$ cat config.mk
export PLATFORM = ihp-sg13g2
export DESIGN_NAME = instr_dispatcher
export DESIGN_NICKNAME = d
export VERILOG_FILES = /design/src/rtl/instr_dispatcher.sv
export SDC_FILE = /design/constraint.sdc
export NUM_CORES = 1
export LEC_CHECK = 0
export ABC_AREA = 1
export BUFFER_PORTS_ARGS = -buffer_cell sg13g2_buf_2
export CORE_MARGIN = 20
export CORE_UTILIZATION = 54
export CTS_BUF_LIST = sg13g2_buf_16
export DETAILED_ROUTE_END_ITERATION = 6
export HOLD_SLACK_MARGIN = 0.12
export PLACE_DENSITY = 0.78
export SYNTH_ARGS = -nofsm -noshare
export SYNTH_HDL_FRONTEND = slang
export SYNTH_SLANG_ARGS = --single-unit
$ cat constraint.sdc
create_clock -name clk_in -period 1.53 [get_ports clk_in]
set_input_delay 0.306 -clock clk_in [delete_from_list [all_inputs] [get_ports clk_in]]
set_output_delay 0.306 -clock clk_in [all_outputs]
set_load 0.02 [all_outputs]
$ cat src/rtl/instr_dispatcher.sv
// instr_dispatcher
//   Buffers instructions issued by the controller and routes each one by
//   opcode. Memory-class ops go to the memory unit. SENDITERS goes to the
//   frame-buffer writer once memory is idle. Controller-local ops retire
//   silently. END drains both units and then raises done_out until start_in.
//
// Ports
//   clk_in, rst_in                 clock, asynchronous active-low reset
//   instr_in, reg_{a,b,c}_in       instruction + operands from controller
//   instr_valid_in/instr_ready_out controller handshake
//   mem_instr_out, mem_reg_*_out   memory-unit request payload
//   mem_valid_out/mem_ready_in     memory-unit handshake, mem_busy_in = in flight
//   fb_addr_out                    SENDITERS target address (reg_a)
//   fb_valid_out/fb_ready_in       frame-buffer handshake, fb_busy_in = in flight
//   start_in, done_out             restart pulse / program finished and drained
//   mem_issued_out, fb_issued_out  wrapping transfer counters
module instr_dispatcher #(
  parameter int unsigned INSTRUCTION_WIDTH = 32,
  parameter int unsigned PRIVATE_REG_WIDTH = 16,
  parameter int unsigned FIFO_DEPTH        = 8,
  parameter int unsigned COUNT_WIDTH       = 16
) (
  input  logic                           clk_in,
  input  logic                           rst_in,
  input  logic [0:INSTRUCTION_WIDTH-1]   instr_in,
  input  logic [PRIVATE_REG_WIDTH-1:0]   reg_a_in,
  input  logic [PRIVATE_REG_WIDTH-1:0]   reg_b_in,
  input  logic [PRIVATE_REG_WIDTH-1:0]   reg_c_in,
  input  logic                           instr_valid_in,
  output logic                           instr_ready_out,
  output logic [0:INSTRUCTION_WIDTH-1]   mem_instr_out,
  output logic [PRIVATE_REG_WIDTH-1:0]   mem_reg_a_out,
  output logic [PRIVATE_REG_WIDTH-1:0]   mem_reg_b_out,
  output logic [PRIVATE_REG_WIDTH-1:0]   mem_reg_c_out,
  output logic                           mem_valid_out,
  input  logic                           mem_ready_in,
  input  logic                           mem_busy_in,
  output logic [PRIVATE_REG_WIDTH-1:0]   fb_addr_out,
  output logic                           fb_valid_out,
  input  logic                           fb_ready_in,
  input  logic                           fb_busy_in,
  input  logic                           start_in,
  output logic                           done_out,
  output logic [COUNT_WIDTH-1:0]         mem_issued_out,
  output logic [COUNT_WIDTH-1:0]         fb_issued_out
);

  localparam int unsigned PRW = PRIVATE_REG_WIDTH;
  localparam int unsigned IW  = INSTRUCTION_WIDTH;
  localparam int unsigned EW  = IW + 3 * PRW;
  localparam int unsigned AW  = (FIFO_DEPTH > 1) ? $clog2(FIFO_DEPTH) : 1;
  localparam logic [AW:0] FULL_CNT = (AW+1)'(FIFO_DEPTH);

  typedef enum logic [1:0] {ST_RUN, ST_DRAIN, ST_DONE} state_t;

  state_t r_state, w_next_state;

  logic [EW-1:0] r_fifo [FIFO_DEPTH];
  logic [AW-1:0] r_wptr, r_rptr;
  logic [AW:0]   r_count;
  logic          r_fb_hold;
  logic [COUNT_WIDTH-1:0] r_mem_cnt, r_fb_cnt;

  logic [EW-1:0] w_head;
  logic [3:0]    w_op;
  logic          w_head_valid, w_run;
  logic          w_is_mem, w_is_fb, w_is_end, w_is_local;
  logic          w_mem_valid, w_fb_valid, w_mem_xfer, w_fb_xfer;
  logic          w_drained, w_ready, w_push, w_pop;

  // Head decode
  assign w_head       = r_fifo[r_rptr];
  assign w_op         = w_head[EW-1 -: 4];
  assign w_head_valid = (r_count != '0);
  assign w_run        = (r_state == ST_RUN);
  assign w_is_mem     = (w_op >= 4'h6) && (w_op <= 4'hD);
  assign w_is_fb      = (w_op == 4'hE);
  assign w_is_end     = (w_op == 4'h1);
  assign w_is_local   = !(w_is_mem || w_is_fb || w_is_end);

  // Dispatch only happens in RUN, so entries queued behind END stay put until restart.
  assign w_mem_valid = w_run && w_head_valid && w_is_mem;
  // Once offered, the frame-buffer request is held even if mem_busy_in rises again.
  assign w_fb_valid  = w_run && w_head_valid && w_is_fb && !w_mem_valid &&
                       (r_fb_hold || !mem_busy_in);
  assign w_mem_xfer  = w_mem_valid && mem_ready_in;
  assign w_fb_xfer   = w_fb_valid && fb_ready_in;
  assign w_drained   = (r_state == ST_DRAIN) && !mem_busy_in && !fb_busy_in;

  assign w_ready = rst_in && (r_count != FULL_CNT) && w_run;
  assign w_push  = instr_valid_in && w_ready;
  // In DRAIN the head is always the END that caused it; it retires on the drained edge.
  assign w_pop   = (w_run && w_head_valid && w_is_local) || w_mem_xfer || w_fb_xfer || w_drained;

  // State register
  always_ff @(posedge clk_in or negedge rst_in) begin
    if (!rst_in) r_state <= ST_RUN;
    else         r_state <= w_next_state;
  end

  // Next-state logic
  always_comb begin
    w_next_state = r_state;
    unique case (r_state)
      ST_RUN:   if (w_head_valid && w_is_end) w_next_state = ST_DRAIN;
      ST_DRAIN: if (w_drained)                w_next_state = ST_DONE;
      ST_DONE:  if (start_in)                 w_next_state = ST_RUN;
      default:                                w_next_state = ST_RUN;
    endcase
  end

  // Outputs
  always_comb begin
    instr_ready_out = w_ready;
    done_out        = (r_state == ST_DONE);
    mem_valid_out   = w_mem_valid;
    fb_valid_out    = w_fb_valid;
    mem_instr_out   = '0;
    mem_reg_a_out   = '0;
    mem_reg_b_out   = '0;
    mem_reg_c_out   = '0;
    fb_addr_out     = '0;
    if (w_mem_valid) begin
      mem_instr_out = w_head[EW-1 -: IW];
      mem_reg_a_out = w_head[3*PRW-1 -: PRW];
      mem_reg_b_out = w_head[2*PRW-1 -: PRW];
      mem_reg_c_out = w_head[PRW-1:0];
    end
    if (w_fb_valid) fb_addr_out = w_head[3*PRW-1 -: PRW];
    mem_issued_out = r_mem_cnt;
    fb_issued_out  = r_fb_cnt;
  end

  // FIFO storage needs no reset: nothing reads it while the count is zero.
  always_ff @(posedge clk_in) begin
    if (w_push) r_fifo[r_wptr] <= {instr_in, reg_a_in, reg_b_in, reg_c_in};
  end

  always_ff @(posedge clk_in or negedge rst_in) begin
    if (!rst_in) begin
      r_wptr    <= '0;
      r_rptr    <= '0;
      r_count   <= '0;
      r_fb_hold <= 1'b0;
      r_mem_cnt <= '0;
      r_fb_cnt  <= '0;
    end else begin
      if (w_push) r_wptr <= r_wptr + 1'b1;
      if (w_pop)  r_rptr <= r_rptr + 1'b1;
      unique case ({w_push, w_pop})
        2'b10:   r_count <= r_count + 1'b1;
        2'b01:   r_count <= r_count - 1'b1;
        default: r_count <= r_count;
      endcase
      if (w_fb_xfer)       r_fb_hold <= 1'b0;
      else if (w_fb_valid) r_fb_hold <= 1'b1;
      if (w_mem_xfer) r_mem_cnt <= r_mem_cnt + 1'b1;
      if (w_fb_xfer)  r_fb_cnt  <= r_fb_cnt + 1'b1;
    end
  end

endmodule

==> flow_metrics.env, run 1 <==
export IMPL_synth_top_area_cell="dfrbpq_1"
export IMPL_die_w_um=367
export IMPL_rsz0062_at_grt="yes"
export IMPL_synthSimpleGateAreaFrac_pct=15.8
export IMPL_setup_violations=147
export IMPL_cts_buffers=103
export IMPL_fin_util_pct=71.8
export IMPL_r2r_cells=19
export IMPL_nNetsFinal=4779
export IMPL_grt_max_degree=17
export IMPL_cp_required_ps=1220
export IMPL_num_tap_cells=0
export IMPL_ys_seq_area_share_pct=58.2
export IMPL_fin_area_um2=75300
export IMPL_ys_warn_count=1
export IMPL_dp_cells=4546
export IMPL_diodes=0
export IMPL_start_util_pct=55.0
export IMPL_post_route_period_util_pct=146
export IMPL_vias=27429
export IMPL_ir_worst_vdd_v=0.0261
export IMPL_setup_ws_ps=-701
export IMPL_ys_types=33
export IMPL_hold_depth=4
export IMPL_drv_cap=0
export IMPL_cpPeakStageDelay_ps=220
export IMPL_critPathBufInv=7
export IMPL_syn_area_per_cell_um2=17.1
export IMPL_viasPerCell=5.84
export IMPL_grt_use_total_pct=11.9
export IMPL_cts_root_buf="buf_16"
export IMPL_drv_fanout=1
export IMPL_drive_gt1_share_pct=16.9
export IMPL_gr_total_overflow=0
export IMPL_synth_comb_area_leader="compound AO/OA/AOI/OAI gates"
export IMPL_synthTopCellsByArea="dfrbpq_1 58%, o21ai_1 11%, nand2_1 9.7%, a221oi_1 2.8%, mux2_1 2.0%"
export IMPL_slowest_stage="dfrbpq_2"
export IMPL_outcome="finished, violations left"
export IMPL_start_kind="flip-flop"
export IMPL_port_buffers=219
export IMPL_synth_cell_area_um2=57700
export IMPL_path_class="reg2out"
export IMPL_die_h_um=367
export IMPL_synthFlopType="dfrbpq_1"
export IMPL_worstPathMaxFanout=7
export IMPL_grt_pass1_vias=27216
export IMPL_fp_row_count=85
export IMPL_dpl_cell_area_um2=69100
export IMPL_gp_congestion=0.491
export IMPL_crit_arrival_ps=1920
export IMPL_synth_compound_area_share_pct=17.1
export IMPL_initialDrtViolationCount=1529
export IMPL_stdcell_count=4700
export IMPL_tightest_slew_ps=350
export IMPL_p_per_area_nw_per_um2=1030
export IMPL_clkLatencyLatePin_ps=350
export IMPL_wl_per_cell_um=26.7
export IMPL_crit_chain="buf_8 -> buf_2 -> a21oi_1 -> nand2_1 -> nor2b_1 -> nor2_2 -> nand2_2 -> nand2_2 -> nand2_2 -> nand2_2 -> buf_8 -> buf_16 -> buf_16 -> buf_1 -> nor3_2 -> buf_2"
export IMPL_pin_count=220
export IMPL_dieArea_um2=135000
export IMPL_max_freq_ghz=0.448
export IMPL_clkTransAtPathRegs_ps=20
export IMPL_grt_first_pass_wirelength_um=191000
export IMPL_p_leak_nw=2420
export IMPL_antenna_found_initial=0
export IMPL_clockBufferDepth=3
export IMPL_drt_drc_violations_left=0
export IMPL_synthDominantCellAreaShare_pct=58.2
export IMPL_synthToLayoutAreaGrowth_pct=30.5
export IMPL_end_kind="output pin"
export IMPL_slew_headroom_pct=86.0
export IMPL_numClockSinks=685
export IMPL_htreeDepth=4
export IMPL_worst_path_stages=16
export IMPL_drt_pre_antenna_iters=5
export IMPL_period_minus_slack_ps=2230
export IMPL_hold_viol=0
export IMPL_cts_tree="done"
export IMPL_synth_most_common_cell="nand2_1"
export IMPL_hp_class="in2reg"
export IMPL_routed_wl_um=125000
export IMPL_critical_path_top_delay_family="buffers and inverters"
export IMPL_violations="max-fanout violations, negative setup slack"
export IMPL_finalMaxSlewViolations=0
export IMPL_power_w=0.0776
export IMPL_yosys_register_bits=685
export IMPL_dp_hpwl_um=93700
export IMPL_syn_instance_count=3370
export IMPL_fillCellCount=4618
export IMPL_synth_xor_area_share_pct=0.906
export IMPL_cp_common_cell="nand2_2"
export IMPL_finClkSkew_ps=8.09
export IMPL_synthTopCellsByCount="774 x nand2_1, 705 x o21ai_1, 685 x dfrbpq_1"
export IMPL_fp_coreArea_um2=105000
export IMPL_synth_area_mux_share_pct=1.95
export IMPL_ant_nets=0
==> what timing repair did <==
action                                  4_1_cts  5_1_grt
endpoints found under the hold margin         1        0
endpoints found under the setup margin      679      756
pin swaps                                    21        7
hold buffers                                  1        0
setup buffers                                43       10
gates resized for setup                     116        7
gates cloned                                  0        0
==> kinds of logic (layout without fill, tap and decap cells) <==
family / after synthesis / after routing
simple gates: 1161 / 1161
buf+inv: 436 / 1127
xor+xnor: 36 / 36
mux: 62 / 62
flops: 685 / 685
compound gates: 989 / 989
other cells: 1 / 640
==> registers in the layout, indices dropped and copies added (netlist names) <==
register / cells
r_fifo: 640
fb_issued_out: 16
mem_issued_out: 16
r_count: 4
r_rptr: 3
r_wptr: 3
r_state: 2
r_fb_hold: 1
==> power by group <==
part	switching, W	internal [W]	total, W
registers	0.00253	0.0341	0.0367
logic	0.0135	0.0114	0.0249
clock network	0.00534	0.0107	0.0161
==> final cells by class <==
class | count | area [µm²] | share of cell area [%]
tie | 640 | 4640 | 6.17
multi-input combinational | 2248 | 21100 | 28.0
sequential | 685 | 33600 | 44.6
timing repair buffer | 841 | 9910 | 13.2
inverter | 172 | 980 | 1.30
clock buffer | 113 | 5130 | 6.81
clock inverter | 1 | 10.9 | 0.0145
==> stage by stage <==
stage	hold WS (ps)	setup slack, ps	TNS [ps]
finish	265	-701	-72180
global route	200	-891	-157180
CTS	168	-707	-69300
detailed placement	268	-396	-132490
global placement	265	-370	-115240
floorplan	266	-90.7	-6600
==> final timing paths <==
path | slack, ps | startpoint | endpoint
max in group asynchronous | 620 | rst_in | r_wptr[1]
setup / recovery | -700 | r_rptr[0] | mem_reg_b_out[12]
min in group asynchronous | 320 | rst_in | mem_issued_out[7]
setup reg to reg | -440 | r_rptr[0] | mem_issued_out[7]
hold / removal | 260 | fb_busy_in | r_state[1]
hold reg to reg | 270 | mem_issued_out[15] | mem_issued_out[15]
==> layout by cell type, fill, tap and decap left out, types with 27 or more instances in the layout <==
master	synthesis	layout
nand2_1	774	761
o21ai_1	705	705
dfrbpq_1	685	683
tiehi	1	640
buf_2	81	317
buf_1	134	280
inv_1	169	166
buf_16	1	132
buf_4	37	128
a221oi_1	110	110
buf_8	11	96
a21oi_1	86	85
nand3_1	80	80
nand2b_1	72	72
nor2b_1	75	66
mux2_1	62	62
a21o_1	57	57
nor2_1	66	40
nor2_2	8	34
nor3_2	1	34
a22oi_1	30	30
xnor2_1	28	28
nand2_2	14	27
==> worst min-delay path, stage by stage <==
cell and delay (ps):
buf_2 70, nor4_1 70, inv_1 70, nand2_1 50
==> per-layer routing <==
metal	vias up	wire (µm)	GRT usage (%)
Metal1	13966	-	-
Metal2	12655	66100	29.5
Metal3	801	54700	19.1
Metal4	7	4430	0.142
Metal5	-	79	0
No activity file was read; power rests on OpenSTA's default activity.
==> run 2, diff against run 1 <==
--- a/config.mk
+++ b/config.mk
@@ -9,9 +9,9 @@
 export BUFFER_PORTS_ARGS = -buffer_cell sg13g2_buf_2
 export CORE_MARGIN = 20
-export CORE_UTILIZATION = 54
+export CORE_UTILIZATION = 60
 export CTS_BUF_LIST = sg13g2_buf_16
 export DETAILED_ROUTE_END_ITERATION = 6
 export HOLD_SLACK_MARGIN = 0.12
-export PLACE_DENSITY = 0.78
+export PLACE_DENSITY = 0.82
 export SYNTH_ARGS = -nofsm -noshare
 export SYNTH_HDL_FRONTEND = slang
==> constraint.sdc (replaced) <==
create_clock -name clk_in -period 2.56 [get_ports clk_in]
set_input_delay 0.512 -clock clk_in [delete_from_list [all_inputs] [get_ports clk_in]]
set_output_delay 0.512 -clock clk_in [all_outputs]
set_load 0.01 [all_outputs]
==> flow_metrics.env, run 2 (synthesis results as in run 1) <==
export IMPL_die_w_um=350
export IMPL_antenna_found_initial=0
export IMPL_cts_tree="done"
export IMPL_p_per_area_nw_per_um2=615
export IMPL_finClkSkew_ps=10.8
export IMPL_outcome="finished, violations left"
export IMPL_drv_fanout=1
export IMPL_initialDrtViolationCount=1615
export IMPL_gp_congestion=0.504
export IMPL_violations="max-fanout violations, negative setup slack"
export IMPL_grt_first_pass_wirelength_um=184000
export IMPL_crit_chain="inv_4 -> nor2_2 -> buf_8 -> inv_8 -> nor2b_2 -> nor2_2 -> nand2b_1 -> inv_1 -> nor2_2 -> buf_1 -> nand2_2 -> nand2_2 -> nand2_2 -> buf_8 -> buf_8 -> a221oi_1 -> buf_2"
export IMPL_most_common_layout_cells="768 x nand2_1, 705 x o21ai_1, 683 x dfrbpq_1"
export IMPL_regMostFlops="r_fifo"
export IMPL_grt_util_metal3_pct=19.6
export IMPL_dpl_cell_area_um2=65100
export IMPL_setup_violations=3
export IMPL_fin_area_um2=71100
export IMPL_drv_cap=0
export IMPL_worstPathMaxFanout=8
export IMPL_drt_drc_violations_left=0
export IMPL_wl_per_cell_um=26.6
export IMPL_p_leak_nw=1980
export IMPL_dp_hpwl_um=88300
export IMPL_clkTransAtPathRegs_ps=30
export IMPL_path_class="reg2out"
export IMPL_layout_commonest_cell="nand2_1"
export IMPL_whs_ps=275
export IMPL_slew_headroom_pct=83.8
export IMPL_cts_buffers=103
export IMPL_start_util_pct=60.8
export IMPL_cpPeakStageDelay_ps=230
export IMPL_metal4_usage_pct=0.328
export IMPL_viasPerCell=5.95
export IMPL_drive_gt1_share_pct=11.3
export IMPL_busiest_layer="Metal2"
export IMPL_max_freq_ghz=0.389
export IMPL_clkLatencyLatePin_ps=350
export IMPL_vias=26971
export IMPL_end_kind="output pin"
export IMPL_tightest_slew_ps=407
export IMPL_gr_total_overflow=0
export IMPL_clockBufferDepth=3
export IMPL_r2r_end="r_count[1]"
export IMPL_fin_util_pct=75.0
export IMPL_dieArea_um2=123000
export IMPL_fp_row_count=81
export IMPL_port_buffers=219
export IMPL_cp_required_ps=2050
export IMPL_crit_arrival_ps=2060
export IMPL_die_h_um=350
export IMPL_slowest_stage="dfrbpq_2"
export IMPL_grt_max_degree=17
export IMPL_rsz0062_at_grt="yes"
export IMPL_diodes=0
export IMPL_dp_cells=4391
export IMPL_fillCellCount=4019
export IMPL_postCtsHoldBufs=0
export IMPL_cts_root_buf="buf_16"
export IMPL_largest_reg_flops=640
export IMPL_grt_metal2_usage_pct=31.2
export IMPL_crit_path_end="mem_instr_out[23]"
export IMPL_drt_pre_antenna_iters=5
export IMPL_setup_ws_ps=-12.0
export IMPL_r2r_cells=30
export IMPL_synthToLayoutAreaGrowth_pct=23.2
export IMPL_ant_nets=0
export IMPL_hp_class="reg2reg"
export IMPL_grt_use_total_pct=12.5
export IMPL_fp_coreArea_um2=94800
export IMPL_nNetsFinal=4614
export IMPL_grt_pass1_vias=26805
export IMPL_start_kind="flip-flop"
export IMPL_htreeDepth=4
export IMPL_routed_wl_um=121000
export IMPL_pin_count=220
export IMPL_finalMaxSlewViolations=0
export IMPL_stdcell_count=4535
export IMPL_timing_rr_start="r_rptr[1]"
export IMPL_hold_viol=0
export IMPL_post_route_period_util_pct=100
export IMPL_num_tap_cells=0
export IMPL_ir_worst_vdd_v=0.0166
export IMPL_r2r_slack_ps=140
export IMPL_period_minus_slack_ps=2570
export IMPL_cp_startpoint="r_rptr[1]"
export IMPL_numClockSinks=685
## run 2: changes by cell type in the layout (fill, tap and decap cells not counted), sizes merged
cell and delta:
dlygate4sd3 -1, buf -164
## run 2: worst min path at each step
stage	start	end	slack [ps]	depth (start not counted)
floorplan	r_fifo[0][32]	r_fifo[0][32]	270	2
global placement	fb_issued_out[15]	fb_issued_out[15]	260	1
detailed placement	mem_issued_out[15]	mem_issued_out[15]	270	1
CTS	mem_issued_out[15]	mem_issued_out[15]	280	1
global route	mem_issued_out[15]	mem_issued_out[15]	290	1
finish	mem_issued_out[15]	mem_issued_out[15]	270	1
## run 2: cell type report
class	instances	area [µm²]	share of cell area, %
flip-flops and latches	685	33600	47.2
repair buffers	676	5950	8.38
multi-input cells	2248	20800	29.3
clock inverters	1	10.9	0.0153
tie cells	640	4640	6.54
clock buffers	113	5130	7.21
inverters	172	974	1.37
## run 2: worst max-delay path, delay by kind of cell (launching register included)
family                 cells  cell delay (ps)
DFF                        1              230
AOI/OAI and AO/OA          1              180
and+or+nand+nor            8              580
buffers and inverters      8              710
## run 2: what timing repair did
action	CTS	global route
hold endpoints to repair	0	0
gates resized for setup	71	59
pin swaps	4	11
endpoints found under the setup margin	93	103
setup buffers	24	11
## run 2: report_power, final
| group | switching [W] | internal [W] | total, W |
|---|---|---|---|
| clock network | 0.00322 | 0.00640 | 0.00962 |
| logic | 0.00702 | 0.00508 | 0.0121 |
| registers | 0.00153 | 0.0204 | 0.0219 |
## run 2: layer usage
layer	part of all wire (%)	wire, µm
Metal3	43	51900
Metal2	52	63000
Metal5	0.022	27
Metal4	4.8	5770
## run 2: through the flow
step	power, W	setup WS, ps	setup TNS, ps
after floorplan	0.0289	685	0
after global placement	0.0324	129	0
after detailed placement	0.0329	80.0	0
after CTS	0.0430	-6.66	-6.66
after global routing	0.0456	-178	-11010
final	0.0437	-12.0	-23.7
==> run 3, diff against run 2 <==
==> constraint.sdc (replaced) <==
create_clock -name clk_in -period 2.56 [get_ports clk_in]
set_input_delay 0.256 -clock clk_in [delete_from_list [all_inputs] [get_ports clk_in]]
set_output_delay 0.256 -clock clk_in [all_outputs]
set_load 0.01 [all_outputs]
==> flow_metrics.env, run 3 (synthesis results as in run 1) <==
export IMPL_drt_drc_violations_left=0
export IMPL_slew_headroom_pct=83.2
export IMPL_grt_max_degree=17
export IMPL_rsz0062_at_grt="yes"
export IMPL_cts_tree="done"
export IMPL_setup_ws_ps=174
export IMPL_fin_area_um2=70500
export IMPL_max_freq_ghz=0.419
export IMPL_hold_viol=0
export IMPL_fp_coreArea_um2=94800
export IMPL_clkLatencyLatePin_ps=350
export IMPL_sequentialPowerShare_pct=51.0
export IMPL_drive_gt1_share_pct=9.84
export IMPL_most_common_layout_cells="770 x nand2_1, 705 x o21ai_1, 683 x dfrbpq_1"
export IMPL_diodes=0
export IMPL_pin_count=220
export IMPL_grt_first_pass_wirelength_um=187000
export IMPL_fillCellCount=4076
export IMPL_vias=26944
export IMPL_multi_input_area_um2=20700
export IMPL_clockBufferDepth=3
export IMPL_gr_total_overflow=0
export IMPL_tightest_slew_ps=420
export IMPL_cts_buffers=103
export IMPL_start_util_pct=60.8
export IMPL_fp_row_count=81
export IMPL_ir_worst_vdd_v=0.0250
export IMPL_worstPathMaxFanout=8
export IMPL_routed_wl_um=122000
export IMPL_initialDrtViolationCount=1785
export IMPL_finalMaxSlewViolations=0
export IMPL_hold_depth=4
export IMPL_p_per_area_nw_per_um2=611
export IMPL_drt_pre_antenna_iters=5
export IMPL_antenna_found_initial=0
export IMPL_wl_metal3_um=52200
export IMPL_htreeDepth=4
export IMPL_numClockSinks=685
export IMPL_fin_util_pct=74.3
export IMPL_clkTransAtPathRegs_ps=30
export IMPL_dp_slack_ps=73.6
export IMPL_violations="max-fanout violations"
export IMPL_p_int_w=0.0314
export IMPL_dp_hpwl_um=90100
export IMPL_nNetsFinal=4592
export IMPL_outcome="finished, violations left"
export IMPL_finClkSkew_ps=11.5
export IMPL_seqCellArea_um2=33600
export IMPL_drv_fanout=1
export IMPL_start_kind="flip-flop"
export IMPL_tns_ps=0
export IMPL_cp_required_ps=2300
export IMPL_p_sw_w=0.0116
export IMPL_num_tap_cells=0
export IMPL_pwr_share_clk_pct=22.4
export IMPL_p_leak_nw=2000
export IMPL_p_sw_share_pct=27.0
export IMPL_cts_root_buf="buf_16"
export IMPL_wl_per_cell_um=27.0
export IMPL_synthToLayoutAreaGrowth_pct=22.2
export IMPL_grt_pass1_vias=26522
export IMPL_ant_nets=0
export IMPL_r2r_cells=19
export IMPL_crit_arrival_ps=2130
export IMPL_die_h_um=350
export IMPL_drv_cap=0
export IMPL_combinationalPowerShare_pct=26.7
export IMPL_end_kind="output pin"
export IMPL_regMostFlops="r_fifo"
export IMPL_dieArea_um2=123000
export IMPL_post_route_period_util_pct=93.2
export IMPL_wl_metal2_um=63700
export IMPL_layout_commonest_cell="nand2_1"
export IMPL_viasPerCell=5.97
export IMPL_die_w_um=350
export IMPL_dpl_cell_area_um2=65000
export IMPL_path_class="reg2out"
export IMPL_grt_use_total_pct=12.7
export IMPL_port_buffers=219
export IMPL_hp_class="in2reg"
export IMPL_setup_violations=0
export IMPL_largest_reg_flops=640
export IMPL_gp_congestion=0.503
export IMPL_wl_metal4_um=5790
export IMPL_period_minus_slack_ps=2390
==> run 3: cell types whose count changed in the layout (fill, tap and decap cells not counted), moves of 2 or more <==
cell,previous run,this run
buf_2,286,259
buf_1,342,366
buf_4,33,19
nor3_1,22,33
nor3_2,20,9
buf_8,13,5
dlygate4sd3_1,0,5
nor2_1,63,66
nor2_2,11,8
a21oi_1,84,86
a21oi_2,3,1
buf_16,115,113
nand2_1,768,770
nand2_2,20,18
==> run 3: power groups by stage <==
stage / logic (W) / registers, W / clock network (W)
floorplan: 0.00741 / 0.0214 / 0
global placement: 0.0106 / 0.0219 / 0
detailed placement: 0.0110 / 0.0220 / 0
CTS: 0.0112 / 0.0219 / 0.00963
global route: 0.0128 / 0.0222 / 0.0100
finish: 0.0115 / 0.0219 / 0.00962
==> run 3: final cells by class <==
class                   count  share of cell area [%]
clock buffers             113                    7.27
clock inverters             1                  0.0154
inverters                 172                    1.37
multi-input cells        2248                    29.3
flip-flops and latches    685                    47.6
tie cells                 640                    6.59
repair buffers            654                    7.78
==> run 3: final timing paths <==
kind / startpoint / end / slack [ps]
max: r_rptr[0] / mem_instr_out[16] / 170
min: fb_ready_in / fb_issued_out[12] / 180
max in group asynchronous: rst_in / r_wptr[1] / 1380
min in group asynchronous: rst_in / fb_issued_out[9] / 530
max reg2reg: r_rptr[0] / r_count[2] / 310
min reg2reg: fb_issued_out[15] / fb_issued_out[15] / 270
==> run 3: repair_timing <==
action,4_1_cts,5_1_grt
setup endpoints to repair,80,129
endpoints found under the hold margin,5,1
setup buffers,3,4
hold buffers,4,1
pin swaps,1,1
gates resized for setup,12,41
==> run 3: metrics by stage <==
stage                     instances  total power [W]  hold slack [ps]
after floorplan                4009           0.0289              266
after global placement         4388           0.0325              266
after detailed placement       4388           0.0330              268
after CTS                      4509           0.0427              121
after global routing           4513           0.0450              127
final                          4513           0.0430              181
==> run 3: layer usage <==
layer   global-route usage [%]  part of all wire (%)  vias up
Metal2                    32.1                    52    12402
Metal3                    19.9                    43      935
Metal5                       0                 0.034        -
Metal4                   0.145                   4.8        8
Metal1                       -                     -    13599
==> run 3: critical path, cell delays in order, from the launching register on <==
cell,delay [ps]
dfrbpq_2,240
nor2_2,80
buf_1,180
nand2_2,90
nor2b_1,90
nand2_1,50
nand2_2,100
nor2_2,100
nand2_2,70
nand2_2,50
nand2_2,120
buf_8,140
buf_2,140
buf_8,110
nor3_1,110
buf_2,120
